`src/rtl/mips_ctrl_pkg.sv`:
```
// Shared encodings for the multi-cycle MIPS control unit: opcodes, funct codes,
// FSM states, ALU operation codes and datapath mux selects.
package mips_ctrl_pkg;

  localparam logic [5:0] OP_RTYPE = 6'h00;
  localparam logic [5:0] OP_J     = 6'h02;
  localparam logic [5:0] OP_JAL   = 6'h03;
  localparam logic [5:0] OP_BEQ   = 6'h04;
  localparam logic [5:0] OP_BNE   = 6'h05;
  localparam logic [5:0] OP_ADDI  = 6'h08;
  localparam logic [5:0] OP_ANDI  = 6'h0C;
  localparam logic [5:0] OP_ORI   = 6'h0D;
  localparam logic [5:0] OP_LUI   = 6'h0F;
  localparam logic [5:0] OP_LW    = 6'h23;
  localparam logic [5:0] OP_SW    = 6'h2B;

  localparam logic [5:0] FUNCT_JR = 6'h08;

  typedef enum logic [3:0] {
    S_FETCH    = 4'd0,
    S_DECODE   = 4'd1,
    S_MEM_ADDR = 4'd2,
    S_MEM_RD   = 4'd3,
    S_MEM_WB   = 4'd4,
    S_MEM_WR   = 4'd5,
    S_EXEC_R   = 4'd6,
    S_R_WB     = 4'd7,
    S_EXEC_I   = 4'd8,
    S_I_WB     = 4'd9,
    S_BRANCH   = 4'd10,
    S_JUMP     = 4'd11,
    S_JAL      = 4'd12,
    S_JR       = 4'd13,
    S_FAULT    = 4'd14
  } state_e;

  localparam logic [2:0] ALU_ADD    = 3'b100;
  localparam logic [2:0] ALU_AND    = 3'b011;
  localparam logic [2:0] ALU_OR     = 3'b101;
  localparam logic [2:0] ALU_LUI    = 3'b001;
  localparam logic [2:0] ALU_SUB_EQ = 3'b010;
  localparam logic [2:0] ALU_SUB_NE = 3'b110;
  localparam logic [2:0] ALU_RTYPE  = 3'b111;

  localparam logic [1:0] PCSRC_ALU    = 2'b00;
  localparam logic [1:0] PCSRC_ALUOUT = 2'b01;
  localparam logic [1:0] PCSRC_JUMP   = 2'b10;
  localparam logic [1:0] PCSRC_REGA   = 2'b11;

  localparam logic [1:0] SRCB_REGB   = 2'b00;
  localparam logic [1:0] SRCB_FOUR   = 2'b01;
  localparam logic [1:0] SRCB_IMM    = 2'b10;
  localparam logic [1:0] SRCB_IMM_SH = 2'b11;

  // States that hold a memory strobe and wait on mem_ready.
  function automatic logic is_wait_state(state_e s);
    return (s == S_FETCH) || (s == S_MEM_RD) || (s == S_MEM_WR);
  endfunction

endpackage

```
`src/rtl/mem_wait_timer.sv`:
```
// Counts consecutive cycles spent waiting on memory and flags the cycle in
// which the wait budget is exhausted.
module mem_wait_timer #(
  parameter int MEM_TIMEOUT = 15
) (
  input  logic clk,
  input  logic reset,
  input  logic clear,
  input  logic waiting,
  output logic expired
);

  logic [7:0] count_q, count_d;

  always_comb begin
    count_d = count_q;
    if (clear)        count_d = '0;
    else if (waiting) count_d = count_q + 8'd1;
  end

  // NOTE: sequential state uses non-blocking assignments so every flop samples
  // pre-edge values regardless of process evaluation order.
  always_ff @(posedge clk or posedge reset) begin
    if (reset) count_q <= '0;
    else       count_q <= count_d;
  end

  // This is the MEM_TIMEOUT-th stalled cycle; a ready memory never expires.
  assign expired = waiting && (count_q == 8'(MEM_TIMEOUT - 1));

endmodule

```
`src/rtl/multicycle_control.sv`:
```
// Multi-cycle MIPS control FSM: sequences fetch/decode/execute/memory/write-back
// over a shared ALU and memory port, with a bounded memory-ready wait.
module multicycle_control
  import mips_ctrl_pkg::*;
#(
  parameter int MEM_TIMEOUT = 15,
  parameter int ALUOP_W     = 3
) (
  input  logic               clk,
  input  logic               reset,
  input  logic [5:0]         op,
  input  logic [5:0]         funct,
  input  logic               mem_ready,
  output logic               mem_read,
  output logic               mem_write,
  output logic               iord,
  output logic               ir_write,
  output logic               pc_write,
  output logic               pc_write_eq,
  output logic               pc_write_ne,
  output logic [1:0]         pc_source,
  output logic               reg_write,
  output logic               reg_dst,
  output logic               mem_to_reg,
  output logic               jal,
  output logic               alu_src_a,
  output logic [1:0]         alu_src_b,
  output logic [ALUOP_W-1:0] alu_op,
  output logic               fault,
  output logic [3:0]         state
);

  state_e     state_q, state_d;
  logic [2:0] alu_code;
  logic       wait_expired;

  always_ff @(posedge clk or posedge reset) begin
    if (reset) state_q <= S_FETCH;
    else       state_q <= state_d;
  end

  mem_wait_timer #(.MEM_TIMEOUT(MEM_TIMEOUT)) u_wait_timer (
    .clk     (clk),
    .reset   (reset),
    .clear   (state_d != state_q),
    .waiting (is_wait_state(state_q) && !mem_ready),
    .expired (wait_expired)
  );

  always_comb begin
    // NOTE: every output and state_d gets a default first, so no path through
    // the case below can leave a value unassigned and infer a latch.
    state_d     = state_q;
    mem_read    = 1'b0;
    mem_write   = 1'b0;
    iord        = 1'b0;
    ir_write    = 1'b0;
    pc_write    = 1'b0;
    pc_write_eq = 1'b0;
    pc_write_ne = 1'b0;
    pc_source   = PCSRC_ALU;
    reg_write   = 1'b0;
    reg_dst     = 1'b0;
    mem_to_reg  = 1'b0;
    jal         = 1'b0;
    alu_src_a   = 1'b0;
    alu_src_b   = SRCB_REGB;
    alu_code    = ALU_ADD;
    fault       = 1'b0;

    case (state_q)
      S_FETCH: begin
        mem_read  = 1'b1;
        alu_src_b = SRCB_FOUR;
        if (mem_ready) begin
          ir_write = 1'b1;
          pc_write = 1'b1;
          state_d  = S_DECODE;
        end else if (wait_expired) begin
          state_d = S_FAULT;
        end
      end
      S_DECODE: begin
        alu_src_b = SRCB_IMM_SH;
        case (op)
          OP_RTYPE:                        state_d = (funct == FUNCT_JR) ? S_JR : S_EXEC_R;
          OP_LW, OP_SW:                    state_d = S_MEM_ADDR;
          OP_ADDI, OP_ANDI, OP_ORI, OP_LUI: state_d = S_EXEC_I;
          OP_BEQ, OP_BNE:                  state_d = S_BRANCH;
          OP_J:                            state_d = S_JUMP;
          OP_JAL:                          state_d = S_JAL;
          default:                         state_d = S_FAULT;
        endcase
      end
      S_MEM_ADDR: begin
        alu_src_a = 1'b1;
        alu_src_b = SRCB_IMM;
        state_d   = (op == OP_SW) ? S_MEM_WR : S_MEM_RD;
      end
      S_MEM_RD: begin
        mem_read = 1'b1;
        iord     = 1'b1;
        if (mem_ready)         state_d = S_MEM_WB;
        else if (wait_expired) state_d = S_FAULT;
      end
      S_MEM_WB: begin
        reg_write  = 1'b1;
        mem_to_reg = 1'b1;
        state_d    = S_FETCH;
      end
      S_MEM_WR: begin
        mem_write = 1'b1;
        iord      = 1'b1;
        if (mem_ready)         state_d = S_FETCH;
        else if (wait_expired) state_d = S_FAULT;
      end
      S_EXEC_R: begin
        alu_src_a = 1'b1;
        alu_code  = ALU_RTYPE;
        state_d   = S_R_WB;
      end
      S_R_WB: begin
        reg_write = 1'b1;
        reg_dst   = 1'b1;
        state_d   = S_FETCH;
      end
      S_EXEC_I: begin
        alu_src_a = 1'b1;
        alu_src_b = SRCB_IMM;
        case (op)
          OP_ANDI: alu_code = ALU_AND;
          OP_ORI:  alu_code = ALU_OR;
          OP_LUI:  alu_code = ALU_LUI;
          default: alu_code = ALU_ADD;
        endcase
        state_d = S_I_WB;
      end
      S_I_WB: begin
        reg_write = 1'b1;
        state_d   = S_FETCH;
      end
      S_BRANCH: begin
        alu_src_a = 1'b1;
        pc_source = PCSRC_ALUOUT;
        if (op == OP_BNE) begin
          pc_write_ne = 1'b1;
          alu_code    = ALU_SUB_NE;
        end else begin
          pc_write_eq = 1'b1;
          alu_code    = ALU_SUB_EQ;
        end
        state_d = S_FETCH;
      end
      S_JUMP: begin
        pc_write  = 1'b1;
        pc_source = PCSRC_JUMP;
        state_d   = S_FETCH;
      end
      S_JAL: begin
        pc_write  = 1'b1;
        pc_source = PCSRC_JUMP;
        reg_write = 1'b1;
        jal       = 1'b1;
        state_d   = S_FETCH;
      end
      S_JR: begin
        pc_write  = 1'b1;
        pc_source = PCSRC_REGA;
        state_d   = S_FETCH;
      end
      S_FAULT: begin
        fault = 1'b1;
      end
      default: begin
        state_d = S_FAULT;
      end
    endcase
  end

  assign alu_op = ALUOP_W'(alu_code);
  assign state  = state_q;

endmodule

```
`config.mk`:
```
export PLATFORM = ihp-sg13g2
export DESIGN_NAME = multicycle_control
export DESIGN_NICKNAME = d
export VERILOG_FILES = /design/src/rtl/mips_ctrl_pkg.sv /design/src/rtl/mem_wait_timer.sv /design/src/rtl/multicycle_control.sv
export SDC_FILE = /design/constraint.sdc
export NUM_CORES = 1
export LEC_CHECK = 0
export BUFFER_PORTS_ARGS = -buffer_cell sg13g2_buf_4
export CAP_MARGIN = 40
export CORE_MARGIN = 20
export CORE_UTILIZATION = 47
export DETAILED_ROUTE_END_ITERATION = 10
export PLACE_DENSITY = 0.77
export SLEW_MARGIN = 20
export SYNTH_ARGS = -nofsm -noshare
export SYNTH_HDL_FRONTEND = slang
export SYNTH_HIERARCHICAL = 1
export SYNTH_SLANG_ARGS = --single-unit
```
`constraint.sdc`:
```
create_clock -name clk -period 2.2 [get_ports clk]
set_clock_uncertainty 0.05 [all_clocks]
set_input_delay 0.44 -clock clk [delete_from_list [all_inputs] [get_ports clk]]
set_output_delay 0.44 -clock clk [all_outputs]
set_load 0.05 [all_outputs]
```
`ihp-sg13g2_excerpts/config.mk`:
```
# Some lines of ihp-sg13g2/config.mk
# A value set with ?= is a default, which the design's own settings replace.
export DONT_USE_CELLS += \
sg13g2_lgcp_1 \
sg13g2_sighold \
sg13g2_slgcp_1 \
sg13g2_dfrbp_2
export MIN_ROUTING_LAYER    ?= Metal2
export MAX_ROUTING_LAYER    ?= Metal5
```
`ihp-sg13g2_excerpts/tech.lef`:
```
# Some lines of ihp-sg13g2/lef/sg13g2_tech.lef
LAYER Metal2
  TYPE ROUTING ;
  DIRECTION VERTICAL ;
  PITCH 0.48 ;
  WIDTH 0.20 ;
END Metal2
LAYER Metal3
  TYPE ROUTING ;
  DIRECTION HORIZONTAL ;
  PITCH 0.42 ;
  WIDTH 0.20 ;
END Metal3
LAYER Metal4
  TYPE ROUTING ;
  DIRECTION VERTICAL ;
  PITCH 0.48 ;
  WIDTH 0.20 ;
END Metal4
LAYER Metal5
  TYPE ROUTING ;
  DIRECTION HORIZONTAL ;
  PITCH 0.42 ;
  WIDTH 0.20 ;
END Metal5
# Some lines of ihp-sg13g2/lef/sg13g2_stdcell.lef
SITE CoreSite
  CLASS CORE ;
  SIZE 0.48 BY 3.78 ;
END CoreSite
```
`ihp-sg13g2_excerpts/setRC.tcl`:
```
# Some lines of ihp-sg13g2/setRC.tcl
# Resistance in kohm and capacitance in pF, per um of wire. Final timing uses extracted values instead.
set_layer_rc -layer Metal2 -resistance 2.53519E-03 -capacitance 1.69121E-04
set_layer_rc -layer Metal3 -resistance 1.54329E-03 -capacitance 1.82832E-04
set_layer_rc -layer Metal4 -resistance 6.31424E-04 -capacitance 1.66454E-04
set_layer_rc -layer Metal5 -resistance 6.84051E-04 -capacitance 8.57431E-05
set_wire_rc -signal -resistance 2.07259E-03 -capacitance 1.73072E-04
set_wire_rc -clock -resistance 2.48603E-03 -capacitance 1.44812E-04
```
`ihp-sg13g2_excerpts/cells.lib`:
```
/* Parts of the Liberty data used for synthesis and timing (excerpt, values as in the source). It
   holds, for a selection of cell families, the type with the most total area after synthesis of run
   1. Some cells of the worst setup path after layout of run 1 are included. Some of that path's
   arcs have their delay table, in full. Where several tables fit an arc's edges, the slowest sets
   its delay; tables that set no delay on this path are left out. Further tables are examples, with
   their first few index points only. Everything else is left out. */
/* ihp-sg13g2/lib/sg13g2_stdcell_typ_1p20V_25C.lib */
library (sg13g2_stdcell_typ_1p20V_25C) {
  delay_model : table_lookup;
  capacitive_load_unit (1,pf);
  leakage_power_unit : "1pW";
  time_unit : "1ns";
  voltage_unit : "1V";
  input_threshold_pct_fall : 50;
  input_threshold_pct_rise : 50;
  nom_temperature : 25;
  nom_voltage : 1.2;
  output_threshold_pct_fall : 50;
  output_threshold_pct_rise : 50;
  slew_lower_threshold_pct_fall : 20;
  slew_lower_threshold_pct_rise : 20;
  slew_upper_threshold_pct_fall : 80;
  slew_upper_threshold_pct_rise : 80;
  operating_conditions (sg13g2_stdcell_typ_1p20V_25C) {
    process : 1;
    temperature : 25;
    voltage : 1.2;
  }
  power_lut_template (POWER_7x7ds1) {
    variable_1 : input_transition_time;
    variable_2 : total_output_net_capacitance;
  }
  lu_table_template (TIMING_DELAY_7x7ds1) {
    variable_1 : input_net_transition;
    variable_2 : total_output_net_capacitance;
  }
  power_lut_template (passive_POWER_7x1ds1) {
    variable_1 : input_transition_time;
  }
  cell (sg13g2_a221oi_1) {
    area : 14.5152;
    pin (Y) {
      direction : "output";
      function : "!((A1*A2)+(B1*B2)+C1)";
      timing () {
        related_pin : "B2";
        timing_sense : negative_unate;
        timing_type : combinational;
        when : "(A1 * !A2 * B1 * !C1)";
        cell_rise (TIMING_DELAY_7x7ds1) {
          index_1 ("0.0186, 0.0966, 0.174, 0.3294, 0.6408, 1.263, 2.5074");
          index_2 ("0.001, 0.0234, 0.039, 0.0648, 0.108, 0.18, 0.3");
          values ( \
            "0.107336, 0.3069, 0.444153, 0.670791, 1.05023, 1.68157, 2.73412", \
            "0.136267, 0.33759, 0.475176, 0.70241, 1.08132, 1.71433, 2.76564", \
            "0.157489, 0.364341, 0.502094, 0.729024, 1.10886, 1.74051, 2.79396", \
            "0.190059, 0.415989, 0.55627, 0.784059, 1.16386, 1.79589, 2.8489", \
            "0.23475, 0.5061, 0.657984, 0.894278, 1.27707, 1.90975, 2.9628", \
            "0.292029, 0.639331, 0.81966, 1.08393, 1.48967, 2.13348, 3.18669", \
            "0.375875, 0.83052, 1.06028, 1.38107, 1.84952, 2.54799, 3.6347" \
          );
        }
      }
    }
    pin (A1) {
      direction : "input";
      capacitance : 0.00296655;
      rise_capacitance : 0.00294125;
      fall_capacitance : 0.00299185;
    }
    pin (A2) {
      direction : "input";
      capacitance : 0.00300247;
      rise_capacitance : 0.00305076;
      fall_capacitance : 0.00295419;
    }
    pin (B1) {
      direction : "input";
      capacitance : 0.00292453;
      rise_capacitance : 0.00291621;
      fall_capacitance : 0.00293285;
    }
    pin (B2) {
      direction : "input";
      capacitance : 0.00302059;
      rise_capacitance : 0.00308525;
      fall_capacitance : 0.00295594;
    }
    pin (C1) {
      direction : "input";
      capacitance : 0.0028559;
      rise_capacitance : 0.00293337;
      fall_capacitance : 0.00277843;
    }
  }
  cell (sg13g2_dfrbpq_1) {
    area : 48.9888;
    cell_leakage_power : 510.516;
    pin (Q) {
      direction : "output";
      function : "IQ";
    }
    pin (CLK) {
      direction : "input";
      capacitance : 0.00276968;
      rise_capacitance : 0.00296935;
      fall_capacitance : 0.00253673;
      internal_power () {
        rise_power (passive_POWER_7x1ds1) {
          index_1 ("0.0186, 0.0966, 0.174");
          values ( \
            "0.0110468, 0.0106605, 0.0106869" \
          );
        }
      }
    }
    pin (D) {
      direction : "input";
      capacitance : 0.00141962;
      rise_capacitance : 0.00140953;
      fall_capacitance : 0.00142972;
    }
    pin (RESET_B) {
      direction : "input";
      capacitance : 0.00508666;
      rise_capacitance : 0.00509659;
      fall_capacitance : 0.00507838;
    }
    ff (IQ,IQN) {
      clear : "RESET_B'";
      clocked_on : "CLK";
      next_state : "D";
    }
  }
  cell (sg13g2_nand2b_1) {
    area : 9.072;
    pin (Y) {
      direction : "output";
      function : "!(!A_N*B)";
      timing () {
        related_pin : "B";
        timing_sense : negative_unate;
        timing_type : combinational;
        cell_fall (TIMING_DELAY_7x7ds1) {
          index_1 ("0.0186, 0.0966, 0.174, 0.3294, 0.6408, 1.263, 2.5074");
          index_2 ("0.001, 0.0234, 0.039, 0.0648, 0.108, 0.18, 0.3");
          values ( \
            "0.0378554, 0.132506, 0.196462, 0.302053, 0.478916, 0.773413, 1.26427", \
            "0.0611691, 0.167966, 0.232847, 0.338875, 0.515902, 0.81089, 1.30158", \
            "0.0754259, 0.198831, 0.266945, 0.37446, 0.551809, 0.846785, 1.33795", \
            "0.0940075, 0.24977, 0.326231, 0.441276, 0.622631, 0.918241, 1.40941", \
            "0.118875, 0.329258, 0.423382, 0.556032, 0.754215, 1.0608, 1.55492", \
            "0.15409, 0.447406, 0.570418, 0.737968, 0.97323, 1.31611, 1.83709", \
            "0.205912, 0.609021, 0.783527, 1.00924, 1.31097, 1.72908, 2.32408" \
          );
        }
      }
    }
    pin (A_N) {
      direction : "input";
      capacitance : 0.00224218;
      rise_capacitance : 0.0022721;
      fall_capacitance : 0.00221226;
    }
    pin (B) {
      direction : "input";
      capacitance : 0.00302537;
      rise_capacitance : 0.00314371;
      fall_capacitance : 0.00290704;
    }
  }
  cell (sg13g2_nor2_1) {
    area : 7.2576;
    cell_leakage_power : 82.9235;
    pin (Y) {
      direction : "output";
      function : "!(A+B)";
      internal_power () {
        related_pin : "B";
        rise_power (POWER_7x7ds1) {
          index_1 ("0.0186, 0.0966");
          index_2 ("0.001, 0.0234, 0.039");
          values ( \
            "0.00214703, 0.00254861, 0.00255102", \
            "0.00206685, 0.00230515, 0.00233929" \
          );
        }
      }
    }
    pin (A) {
      direction : "input";
      capacitance : 0.00304068;
      rise_capacitance : 0.00301218;
      fall_capacitance : 0.00306918;
    }
    pin (B) {
      direction : "input";
      capacitance : 0.00291906;
      rise_capacitance : 0.00299277;
      fall_capacitance : 0.00284534;
    }
  }
  cell (sg13g2_nor4_2) {
    area : 21.7728;
    pin (Y) {
      direction : "output";
      function : "!(A+B+C+D)";
      timing () {
        related_pin : "D";
        timing_sense : negative_unate;
        timing_type : combinational;
        cell_rise (TIMING_DELAY_7x7ds1) {
          index_1 ("0.0186, 0.0966, 0.174, 0.3294, 0.6408, 1.263, 2.5074");
          index_2 ("0.001, 0.0468, 0.078, 0.1296, 0.216, 0.36, 0.6");
          values ( \
            "0.0622659, 0.339914, 0.524625, 0.829638, 1.33947, 2.18925, 3.60652", \
            "0.0865372, 0.365531, 0.550956, 0.856861, 1.36738, 2.21835, 3.6346", \
            "0.10441, 0.392836, 0.578081, 0.88404, 1.39485, 2.24543, 3.66182", \
            "0.129409, 0.45039, 0.636735, 0.941819, 1.453, 2.30386, 3.72115", \
            "0.166101, 0.55329, 0.753328, 1.06395, 1.57442, 2.42375, 3.84058", \
            "0.220015, 0.705173, 0.942359, 1.28658, 1.81679, 2.66525, 4.07752", \
            "0.301002, 0.919793, 1.21571, 1.63282, 2.23821, 3.14494, 4.57077" \
          );
        }
      }
    }
    pin (A) {
      direction : "input";
      capacitance : 0.00575888;
      rise_capacitance : 0.00569235;
      fall_capacitance : 0.0058254;
    }
    pin (B) {
      direction : "input";
      capacitance : 0.00571716;
      rise_capacitance : 0.00569981;
      fall_capacitance : 0.0057345;
    }
    pin (C) {
      direction : "input";
      capacitance : 0.00567206;
      rise_capacitance : 0.00570015;
      fall_capacitance : 0.00564397;
    }
    pin (D) {
      direction : "input";
      capacitance : 0.00553397;
      rise_capacitance : 0.00571868;
      fall_capacitance : 0.00534926;
    }
  }
  cell (sg13g2_o21ai_1) {
    area : 9.072;
    cell_leakage_power : 126.64;
    pin (Y) {
      direction : "output";
      function : "!((A1+A2)*B1)";
    }
    pin (A1) {
      direction : "input";
      capacitance : 0.00337155;
      rise_capacitance : 0.00346418;
      fall_capacitance : 0.00327892;
    }
    pin (A2) {
      direction : "input";
      capacitance : 0.0033406;
      rise_capacitance : 0.00352754;
      fall_capacitance : 0.00315366;
    }
    pin (B1) {
      direction : "input";
      capacitance : 0.00320963;
      rise_capacitance : 0.00329962;
      fall_capacitance : 0.00311964;
    }
  }
}
```
## Cells and area after synthesis of run 1, for the excerpt's cell types

Instances and area:

| cell type | number | area of all instances (µm²) |
|---|---|---|
| dfrbpq_1 | 12 | 587.9 |
| nor2_1 | 26 | 188.7 |
| o21ai_1 | 17 | 154.2 |
| a221oi_1 | 5 | 72.6 |
| nand2b_1 | 8 | 72.6 |
| nor4_2 | 1 | 21.8 |
| other types (29) | 112 | 1175.7 |
| all cells | 181 | 2273.4 |

## Slew, load and delay along the final worst setup path of run 1

With extracted wires. A load is pins plus wire; the timer also models wire resistance, so a delay can differ from the table's value at that load.

- Path kind: register to register
- Launch clock arrival: 0.1605 ns

Arc by arc:

| cell type | arc | transitions | wire delay to the input (ns) | slew at the input (ns) | output load (pF) | arc delay (ns) | arrival at the output (ns) |
|---|---|---|---|---|---|---|---|
| dfrbpq_1 | CLK->Q | rise->fall | 0.0000 | 0.0592 | 0.0306 | 0.2444 | 0.4049 |
| nand2b_2 | A_N->Y | fall->fall | 0.0006 | 0.0994 | 0.0269 | 0.1821 | 0.5876 |
| nor2_2 | B->Y | fall->rise | 0.0002 | 0.0948 | 0.0134 | 0.0959 | 0.6838 |
| nor2_1 | A->Y | rise->fall | 0.0001 | 0.0808 | 0.0040 | 0.0553 | 0.7392 |
| nor2b_1 | A->Y | fall->rise | 0.0000 | 0.0348 | 0.0095 | 0.0915 | 0.8307 |
| nand3_1 | C->Y | rise->fall | 0.0001 | 0.0956 | 0.0088 | 0.1316 | 0.9625 |
| nor4_2 | D->Y | fall->rise | 0.0000 | 0.1033 | 0.0122 | 0.1563 | 1.1188 |
| buf_1 | A->X | rise->rise | 0.0001 | 0.1639 | 0.0182 | 0.1524 | 1.2713 |
| nand2b_1 | B->Y | rise->fall | 0.0001 | 0.0836 | 0.0091 | 0.0949 | 1.3663 |
| a221oi_1 | B2->Y | fall->rise | 0.0001 | 0.0691 | 0.0051 | 0.1626 | 1.5290 |
| o21ai_1 | A2->Y | rise->fall | 0.0000 | 0.1319 | 0.0042 | 0.0845 | 1.6135 |
| nand3_1 | C->Y | fall->rise | 0.0000 | 0.0582 | 0.0248 | 0.1217 | 1.7352 |
| buf_1 | A->X | rise->rise | 0.0002 | 0.1192 | 0.0191 | 0.1426 | 1.8780 |
| a21oi_1 | B1->Y | rise->fall | 0.0003 | 0.0864 | 0.0028 | 0.0471 | 1.9254 |

- Data arrival time: 1.9254 ns
- Data required time: 2.1975 ns
- Slack: 0.2720 ns

==> results of run 1 <==
## registers in the layout, summed over array words and instances (netlist names)
| register | count |
|---|---|
| u_wait_timer/count_q | 8 |
| state | 4 |
## power by group
group	internal (mW)	switching (mW)
clock network	0.0322	0.0394
registers	0.354	0.0428
logic	0.352	0.601
## per-layer routing
| metal | vias up | wire length [um] | track usage |
|---|---|---|---|
| Metal1 | 736 | - | - |
| Metal2 | 650 | 2790 | 0.165 |
| Metal3 | 51 | 2130 | 0.0840 |
| Metal4 | 0 | 318 | 0.00118 |
| Metal5 | - | 0 | 0 |
## layout make-up
class,count,area (um2)
multi-input combinational,153,1520
timing repair buffer,53,662
clock buffer,4,34.5
sequential,12,591
inverter,6,34.5
fill,249,1600
## synthesized netlist by cell type (all sizes together), types with 5 or more instances
cell type	number
or3	5
nor3	7
nand2	10
nand2b	10
buf	10
a221oi	5
o21ai	17
nor2b	13
nand3	13
or2	5
nor2	28
a21oi	9
inv	6
dfrbpq	12
## metrics by stage
step,setup slack (ps),util,power [mW]
6_report,272,0.641,1.42
5_1_grt,29.3,0.641,1.51
4_1_cts,279,0.641,1.43
3_5_place_dp,194,0.633,1.36
3_3_place_gp,304,0.633,1.34
2_1_floorplan,3.30,-,1.06
## layout by cell type (no fill, tap or decap), types with 3 or more instances in the layout
| cell type | count |
|---|---|
| sg13g2_a21o_1 | 4 |
| sg13g2_a21oi_1 | 9 |
| sg13g2_a221oi_1 | 5 |
| sg13g2_and2_1 | 4 |
| sg13g2_buf_1 | 15 |
| sg13g2_buf_2 | 4 |
| sg13g2_buf_4 | 38 |
| sg13g2_dfrbpq_1 | 10 |
| sg13g2_inv_1 | 5 |
| sg13g2_nand2_1 | 10 |
| sg13g2_nand2b_1 | 8 |
| sg13g2_nand3_1 | 13 |
| sg13g2_nand4_1 | 4 |
| sg13g2_nor2_1 | 26 |
| sg13g2_nor2b_1 | 11 |
| sg13g2_nor3_1 | 6 |
| sg13g2_o21ai_1 | 17 |
| sg13g2_or2_1 | 5 |
| sg13g2_or3_1 | 5 |
| sg13g2_xnor2_1 | 3 |
| sg13g2_xor2_1 | 4 |
## worst paths after layout
kind                            cells past startpoint                      end  slack (ps)                     from
max in group asynchronous                           2  u_wait_timer/count_q[5]        1480                    reset
min in group asynchronous                           2                 state[2]         500                    reset
worst max register to register                     13  u_wait_timer/count_q[5]         270                 state[1]
worst min-delay path                                2  u_wait_timer/count_q[5]         300  u_wait_timer/count_q[5]
worst max-delay path                               13  u_wait_timer/count_q[5]         270                 state[1]
worst min register to register                      2  u_wait_timer/count_q[5]         300  u_wait_timer/count_q[5]
## critical path, stage by stage, from the launching register on
cell             delay [ps]
sg13g2_dfrbpq_1         240
sg13g2_nand2b_2         180
sg13g2_nor2_2           100
sg13g2_nor2_1            60
sg13g2_nor2b_1           90
sg13g2_nand3_1          130
sg13g2_nor4_2           160
sg13g2_buf_1            150
sg13g2_nand2b_1          90
sg13g2_a221oi_1         160
sg13g2_o21ai_1           80
sg13g2_nand3_1          120
sg13g2_buf_1            140
sg13g2_a21oi_1           50
## cell families (layout without fill, tap and decap cells)
family,after synthesis,after routing,share of synthesized area
simple gates,109,109,0.449
compound gates,36,36,0.163
buf+inv,16,63,0.0766
xor+xnor,7,7,0.0447
flops,12,12,0.259
mux,1,1,0.00798
==> results.yml, run 1 <==
synthesis:
  synth-seq-cells: 12
  synth-main-ff-cell: "sg13g2_dfrbpq_1"
  synthesis.area_per_instance_um2: 12.6
  number_of_different_library_cells_in_the_post_synthesis_netlist: 35
  synth_warnings: 4
  synth.area.top_cells: "sg13g2_dfrbpq_1 (26%), sg13g2_nor2_1 (8.3%), sg13g2_o21ai_1 (6.8%)"
  yosys.area.top_type_share: 0.259
  synthDominantAreaCellType: "sg13g2_dfrbpq_1"
  sequential_to_total_area_share_from_yosys_stat: 0.259
  synthCells: 181
  synth_area_um2: 2270
  synth_nets: 196
cts:
  tritoncts: "built"
  cts-hold-fix-buffers: 0
  cts.repair.resized: 0
  numCtsBuffers: 3
  post-cts-setup-buffer-count: 0
  cts_h_tree_depth: 1
  cts.reportedPaths.clkPinSlew_ps: 60
  cts_buffer_depth: 2
  clk-insertion-delay-late_ps: 160
  cts-root-buf: "sg13g2_buf_2"
  clkSinkCount: 12
sta:
  layout_min_cycle_time_ps: 1930
  timing.setup.tns_ps: 0
  max_slew.worst_pin.slew_ps: 234
  report.final.slew_viol_count: 0
  post-route-period-util: 0.876
  final_hold_vio_count: 0
  max_fanout_violation_count: 0
  max-slew-margin-rel: 0.907
  grt_setup_unrepaired: "no"
  final.hold.worst_slack_ps: 302
  fmax_mhz: 519
  finalSetupViolations: 0
setup_path:
  worstPathRequired_ps: 2200
  worst_setup_path_end_kind: "flip-flop"
  critPathKind: "flip-flop to flip-flop"
  crit_path_max_fanout: 6
  timing.critical_path.arrival_ps: 1930
  worst_setup_path_start_kind: "flip-flop"
routing:
  route.detailed.wl_per_inst_um: 23.0
  detailedRoute.firstPassIterationCount: 4
  detailedRoute.firstIterationViolations: 154
  antenna_left: 0
  routed_via_density: 6.30
  route.vias.total: 1437
  routed_wl_um: 5240
  post-route-drc-count: 0
die:
  design.die.area_um2: 12000
  ios: 39
  fp.dieH_um: 110
  well_tap_count: 0
  core_area_um2: 4440
  die_w_um: 110
  fp-row-count: 17
  initial_core_util: 0.512
finish:
  antennaDiodeCount: 0
  design.final.nets: 244
  final_layout_size_suffix_gt1_frac: 0.237
  stdcell_area_um2: 2840
  instances_no_fill: 228
  syn_to_final_growth_pct: 25.1
min_path:
  type_of_the_worst_min_delay_path: "flip-flop to flip-flop"
placement:
  place_area_um2: 2810
  dp_hpwl_um: 4480
  io_buffer_count: 38
  instance_count_after_placement_with_tap_cells_included: 224
  gp_congestion: 0.550
run:
  max_cap_violations: 0
power:
  power-per-cell-area_nw_per_um2: 499
  power_leakage_nw: 115
  vdd.ir_drop.worst_mv: 7.03
global_route:
  first_global_vias: 1359
  grt_start_max_net_pins: 9
  grt_antenna_before_repair: 0
  grt_pass1_wl_um: 8320
  grt.overflow.total: 0
  grt_usage: 0.0598
status:
  outcome: "finished clean"
Note: power is estimated with default switching activity, not from simulation.
==> inputs of run 2 (changes only) <==
Settings changed: CORE_MARGIN 20 to default, PLACE_DENSITY 0.77 to 0.82.
==> results.yml, run 2 (synthesis results as in run 1) <==
status:
  outcome: "finished clean"
global_route:
  grt.overflow.total: 0
  grt_usage: 0.0661
  grt_antenna_before_repair: 0
  grt_start_max_net_pins: 9
  grt_pass1_wl_um: 8250
  first_global_vias: 1381
routing:
  detailedRoute.firstPassIterationCount: 4
  route.vias.total: 1355
  routed_via_density: 5.87
  detailedRoute.firstIterationViolations: 83
  route.detailed.wl_per_inst_um: 21.4
  routed_wl_um: 4940
  post-route-drc-count: 0
  antenna_left: 0
sta:
  fmax_mhz: 500
  report.final.slew_viol_count: 0
  layout_min_cycle_time_ps: 2000
  max_fanout_violation_count: 0
  post-route-period-util: 0.910
  max-slew-margin-rel: 0.911
  max_slew.worst_pin.slew_ps: 224
  final_hold_vio_count: 0
  final.hold.worst_slack_ps: 289
  finalSetupViolations: 0
finish:
  largest_reg_flops: 8
  antennaDiodeCount: 0
  layout_commonest_cell: "sg13g2_buf_4"
  layout_common_cells: "sg13g2_buf_4 (38), sg13g2_nor2_1 (26), sg13g2_buf_1 (18)"
  instances_no_fill: 231
  largest_register: "u_wait_timer/count_q"
  final_layout_size_suffix_gt1_frac: 0.234
  design.final.nets: 247
  syn_to_final_growth_pct: 26.1
die:
  initial_core_util: 0.483
  core_area_um2: 4700
  die_w_um: 105
  design.die.area_um2: 10900
  fp-row-count: 18
  well_tap_count: 0
  ios: 39
  fp.dieH_um: 105
placement:
  gp_congestion: 0.518
  dp_hpwl_um: 4020
  instance_count_after_placement_with_tap_cells_included: 224
  io_buffer_count: 38
min_path:
  type_of_the_worst_min_delay_path: "flip-flop to flip-flop"
  hold_end: "u_wait_timer/count_q[5]"
  worst_hold_startpoint: "u_wait_timer/count_q[5]"
  min_delay_path_depth: 2
cts:
  clk-insertion-delay-late_ps: 170
  cts_buffer_depth: 2
  cts-hold-fix-buffers: 0
  cts.reportedPaths.clkPinSlew_ps: 60
  clkSinkCount: 12
  cts-root-buf: "sg13g2_buf_2"
  numCtsBuffers: 3
  cts_h_tree_depth: 1
  tritoncts: "built"
setup_path:
  reg2reg_from: "state[1]"
  crit_path_max_fanout: 7
  worst_setup_path_end_kind: "flip-flop"
  ff2ff_setup_slack_ps: 200
  critPathKind: "flip-flop to flip-flop"
  worst_setup_path_start_kind: "flip-flop"
  worstPathRequired_ps: 2200
  rr_worst_depth: 13
  timing.critical_path.arrival_ps: 2000
  timing.rr.end: "u_wait_timer/count_q[6]"
power:
  power_leakage_nw: 129
  vdd.ir_drop.worst_mv: 5.60
  post-layout-total-power_mw: 1.43
  power-per-cell-area_nw_per_um2: 498
run:
  max_cap_violations: 0
-- run 2: through the flow --
step                setup TNS [ps]   util  instance area [um2]  setup WS, ps
global route                 -5.82  0.610                 2870         -5.82
finish                           0  0.610                 2870           198
global placement                 0  0.597                 2810           191
CTS                              0  0.605                 2840           156
floorplan                        0      -                 2290          3.30
detailed placement               0  0.597                 2810          81.8
-- run 2: critical path, cell delays in order, from the launching register on --
cell and delay [ps]:
sg13g2_dfrbpq_1 260, sg13g2_nand2b_2 180, sg13g2_nor2_2 100, sg13g2_nor2_1 70
sg13g2_nor2b_1 80, sg13g2_nand3_1 140, sg13g2_nor4_2 220, sg13g2_buf_1 130
sg13g2_o21ai_1 80, sg13g2_a221oi_1 210, sg13g2_nand3_1 120, sg13g2_nand3_1 80
sg13g2_buf_2 130, sg13g2_a21oi_1 50
-- run 2: area by class of cell --
class | instances | area [um2]
sequential | 12 | 591
multi-input combinational | 153 | 1520
timing repair buffer | 56 | 684
clock buffer | 4 | 34.5
inverter | 6 | 34.5
fill | 272 | 1840
-- run 2: worst max-delay path by stage --
stage               from                      end  slack (ps)  cells past startpoint
2_1_floorplan   state[1]  u_wait_timer/count_q[7]           3                     16
3_5_place_dp   mem_ready  u_wait_timer/count_q[6]          80                     12
3_3_place_gp   mem_ready  u_wait_timer/count_q[3]         190                     12
4_1_cts         state[1]  u_wait_timer/count_q[6]         160                     13
6_report        state[1]  u_wait_timer/count_q[6]         200                     13
5_1_grt         state[1]  u_wait_timer/count_q[6]          -6                     13
-- run 2: report_power, final --
group | switching [mW] | internal [mW]
Clock | 0.0430 | 0.0323
Sequential | 0.0403 | 0.353
Combinational | 0.603 | 0.356
Total | 0.687 | 0.742
-- run 2: layer usage --
metal	global-route usage	vias to the layer above	wire (um)
Metal5	0	-	0
Metal4	0	0	106
Metal3	0.104	25	2210
Metal2	0.169	593	2620
Metal1	-	737	-
-- run 2: timing repair --
item | CTS | global route
resized for setup | 0 | 1
setup endpoints to repair | 0 | 8
setup buffers | 0 | 3
==> inputs of run 3 (changes only) <==
Settings changed: ABC_AREA from default to 1, PLACE_DENSITY 0.82 to 0.83.
==> results.yml, run 3 <==
status:
  outcome: "finished clean"
finish:
  largest_reg_flops: 8
  final_util: 0.690
  largest_register: "u_wait_timer/count_q"
  syn_to_final_growth_pct: 40.5
  final_layout_size_suffix_gt1_frac: 0.313
  antennaDiodeCount: 0
  layout_common_cells: "sg13g2_buf_4 (38), sg13g2_nor2_1 (35), sg13g2_buf_1 (29)"
  layout_commonest_cell: "sg13g2_buf_4"
  instances_no_fill: 265
  design.final.nets: 281
setup_path:
  crit_path_cell_trace: "nor2_2 > nand2_2 > nand2_2 > nor2_2 > nor2_2 > nand3b_1 > nor4_2 > inv_1 > nor2_1 > nand3_1 > nand2_1 > nor2_2 > nand3_1 > nand2_1 > nand3_1 > nor2_2 > nor2_2 > nand2_2 > nor2_2 > nand2_2 > nand2_2 > nor2b_2"
  cp_slowest_stage_delay_ps: 230
  crit_path_max_fanout: 7
  critPathKind: "flip-flop to flip-flop"
  timing.rr.end: "u_wait_timer/count_q[7]"
  reg2reg_from: "state[3]"
  rr_worst_depth: 22
  ff2ff_setup_slack_ps: 60
  cpMaxStageDelayCell: "sg13g2_dfrbpq_2"
  worstPathRequired_ps: 2210
  timing.critical_path.arrival_ps: 2150
  worst_setup_path_end_kind: "flip-flop"
  cp_common_cell: "sg13g2_nor2_2"
  worst_setup_path_start_kind: "flip-flop"
synthesis:
  synth-seq-cells: 12
  yosys.area.top_type_share: 0.283
  synthesis.area_per_instance_um2: 10.6
  synth.area.top_cells: "sg13g2_dfrbpq_1 (28%), sg13g2_nor2_1 (14%), sg13g2_nand2_1 (11%)"
  yosysMostFrequentCell: "sg13g2_nor2_1"
  synth.cells.most_frequent: "sg13g2_nor2_1 (39), sg13g2_nand2_1 (31), sg13g2_inv_1 (30), sg13g2_nand3_1 (17), sg13g2_nor2_2 (14)"
  synth_area_um2: 2080
  sequential_to_total_area_share_from_yosys_stat: 0.283
  synthCells: 195
  synthDominantAreaCellType: "sg13g2_dfrbpq_1"
  number_of_different_library_cells_in_the_post_synthesis_netlist: 21
  synth_warnings: 4
  synth_nets: 210
  synth-main-ff-cell: "sg13g2_dfrbpq_1"
global_route:
  metal4_routing_resource_usage_after_global_routing: 0.00188
  grt.overflow.total: 0
  grt.busiest_layer: "Metal2"
  grt_pass1_wl_um: 7600
  grtUsagemetal2: 0.165
  first_global_vias: 1307
  groute.layer.metal3.usage: 0.0922
  grt_usage: 0.0623
  grt_antenna_before_repair: 0
  grt_start_max_net_pins: 9
die:
  fp-row-count: 17
  design.die.area_um2: 10300
  fp.dieH_um: 101
  initial_core_util: 0.491
  well_tap_count: 0
  ios: 39
  core_area_um2: 4230
  die_w_um: 101
sta:
  layout_min_cycle_time_ps: 2140
  grt_setup_unrepaired: "yes"
  fmax_mhz: 468
  finalSetupViolations: 0
  max-slew-margin-rel: 0.913
  max_fanout_violation_count: 0
  report.final.slew_viol_count: 0
  final_hold_vio_count: 0
  max_slew.worst_pin.slew_ps: 217
  timing.setup.tns_ps: 0
  final.hold.worst_slack_ps: 254
  post-route-period-util: 0.971
cts:
  cts_buffer_depth: 2
  clk-insertion-delay-late_ps: 170
  cts-root-buf: "sg13g2_buf_2"
  cts_h_tree_depth: 1
  cts.reportedPaths.clkPinSlew_ps: 70
  tritoncts: "built"
  clkSinkCount: 12
  cts-hold-fix-buffers: 0
  numCtsBuffers: 3
min_path:
  worst_hold_startpoint: "u_wait_timer/count_q[3]"
  hold_end: "u_wait_timer/count_q[3]"
  type_of_the_worst_min_delay_path: "flip-flop to flip-flop"
  min_delay_path_depth: 2
routing:
  detailedRoute.firstPassIterationCount: 4
  routed_via_density: 5.48
  route.vias.total: 1453
  routed_wl_um: 5010
  antenna_left: 0
  route.detailed.wl_per_inst_um: 18.9
  post-route-drc-count: 0
  detailedRoute.firstIterationViolations: 82
placement:
  io_buffer_count: 38
  dp_hpwl_um: 3910
  instance_count_after_placement_with_tap_cells_included: 234
  gp_congestion: 0.492
power:
  power-per-cell-area_nw_per_um2: 494
  vdd.ir_drop.worst_mv: 5.79
  power_leakage_nw: 99.9
run:
  max_cap_violations: 0
[run 3: repair_timing]
| item | in CTS | in global routing |
|---|---|---|
| endpoints found under the setup margin | 0 | 8 |
| setup buffers | 0 | 27 |
| resized for setup | 0 | 7 |
| endpoints found under the hold margin | 0 | 0 |
[run 3: worst max-delay path by stage]
stage | startpoint | endpoint | slack (ps) | cells after the start
CTS | state[3] | u_wait_timer/count_q[7] | 20 | 22
detailed placement | state[3] | u_wait_timer/count_q[7] | 40 | 22
floorplan | state[1] | u_wait_timer/count_q[7] | 20 | 22
global placement | state[3] | u_wait_timer/count_q[7] | 120 | 22
global route | state[3] | u_wait_timer/count_q[7] | -150 | 22
finish | state[3] | u_wait_timer/count_q[7] | 60 | 22
[run 3: through the flow]
stage	power, mW	setup slack, ps	cell area [um2]
2_1_floorplan	0.966	18.9	2100
3_3_place_gp	1.25	121	2660
3_5_place_dp	1.25	38.8	2660
4_1_cts	1.33	17.4	2700
5_1_grt	1.53	-146	2920
6_report	1.44	64.1	2920
[run 3: cells by family after synthesis]
family          synth area share
simple gates               0.538
flops                      0.283
buf+inv                   0.0962
compound gates            0.0830
[run 3: critical path: cells and delay by family, from the launching register on]
kind	cells	cell delay, ps
AND/OR/NAND/NOR	21	1680
buffers and inverters	1	70
flip-flops	1	230
[run 3: cell type report]
class,instances,area (um2)
multi-input combinational,148,1320
fill,230,1310
timing repair buffer,66,755
sequential,12,595
inverter,35,207
clock buffer,4,34.5
[run 3: power by group]
| part | internal [mW] | switching [mW] |
|---|---|---|
| Combinational | 0.355 | 0.611 |
| Sequential | 0.358 | 0.0417 |
| Clock | 0.0323 | 0.0435 |
[run 3: layer usage]
layer | up-vias | share of wire | wire length (um)
Metal1 | 760 | - | -
Metal2 | 652 | 0.55 | 2750
Metal3 | 41 | 0.41 | 2050
Metal4 | 0 | 0.041 | 205
Metal5 | - | 0 | 0
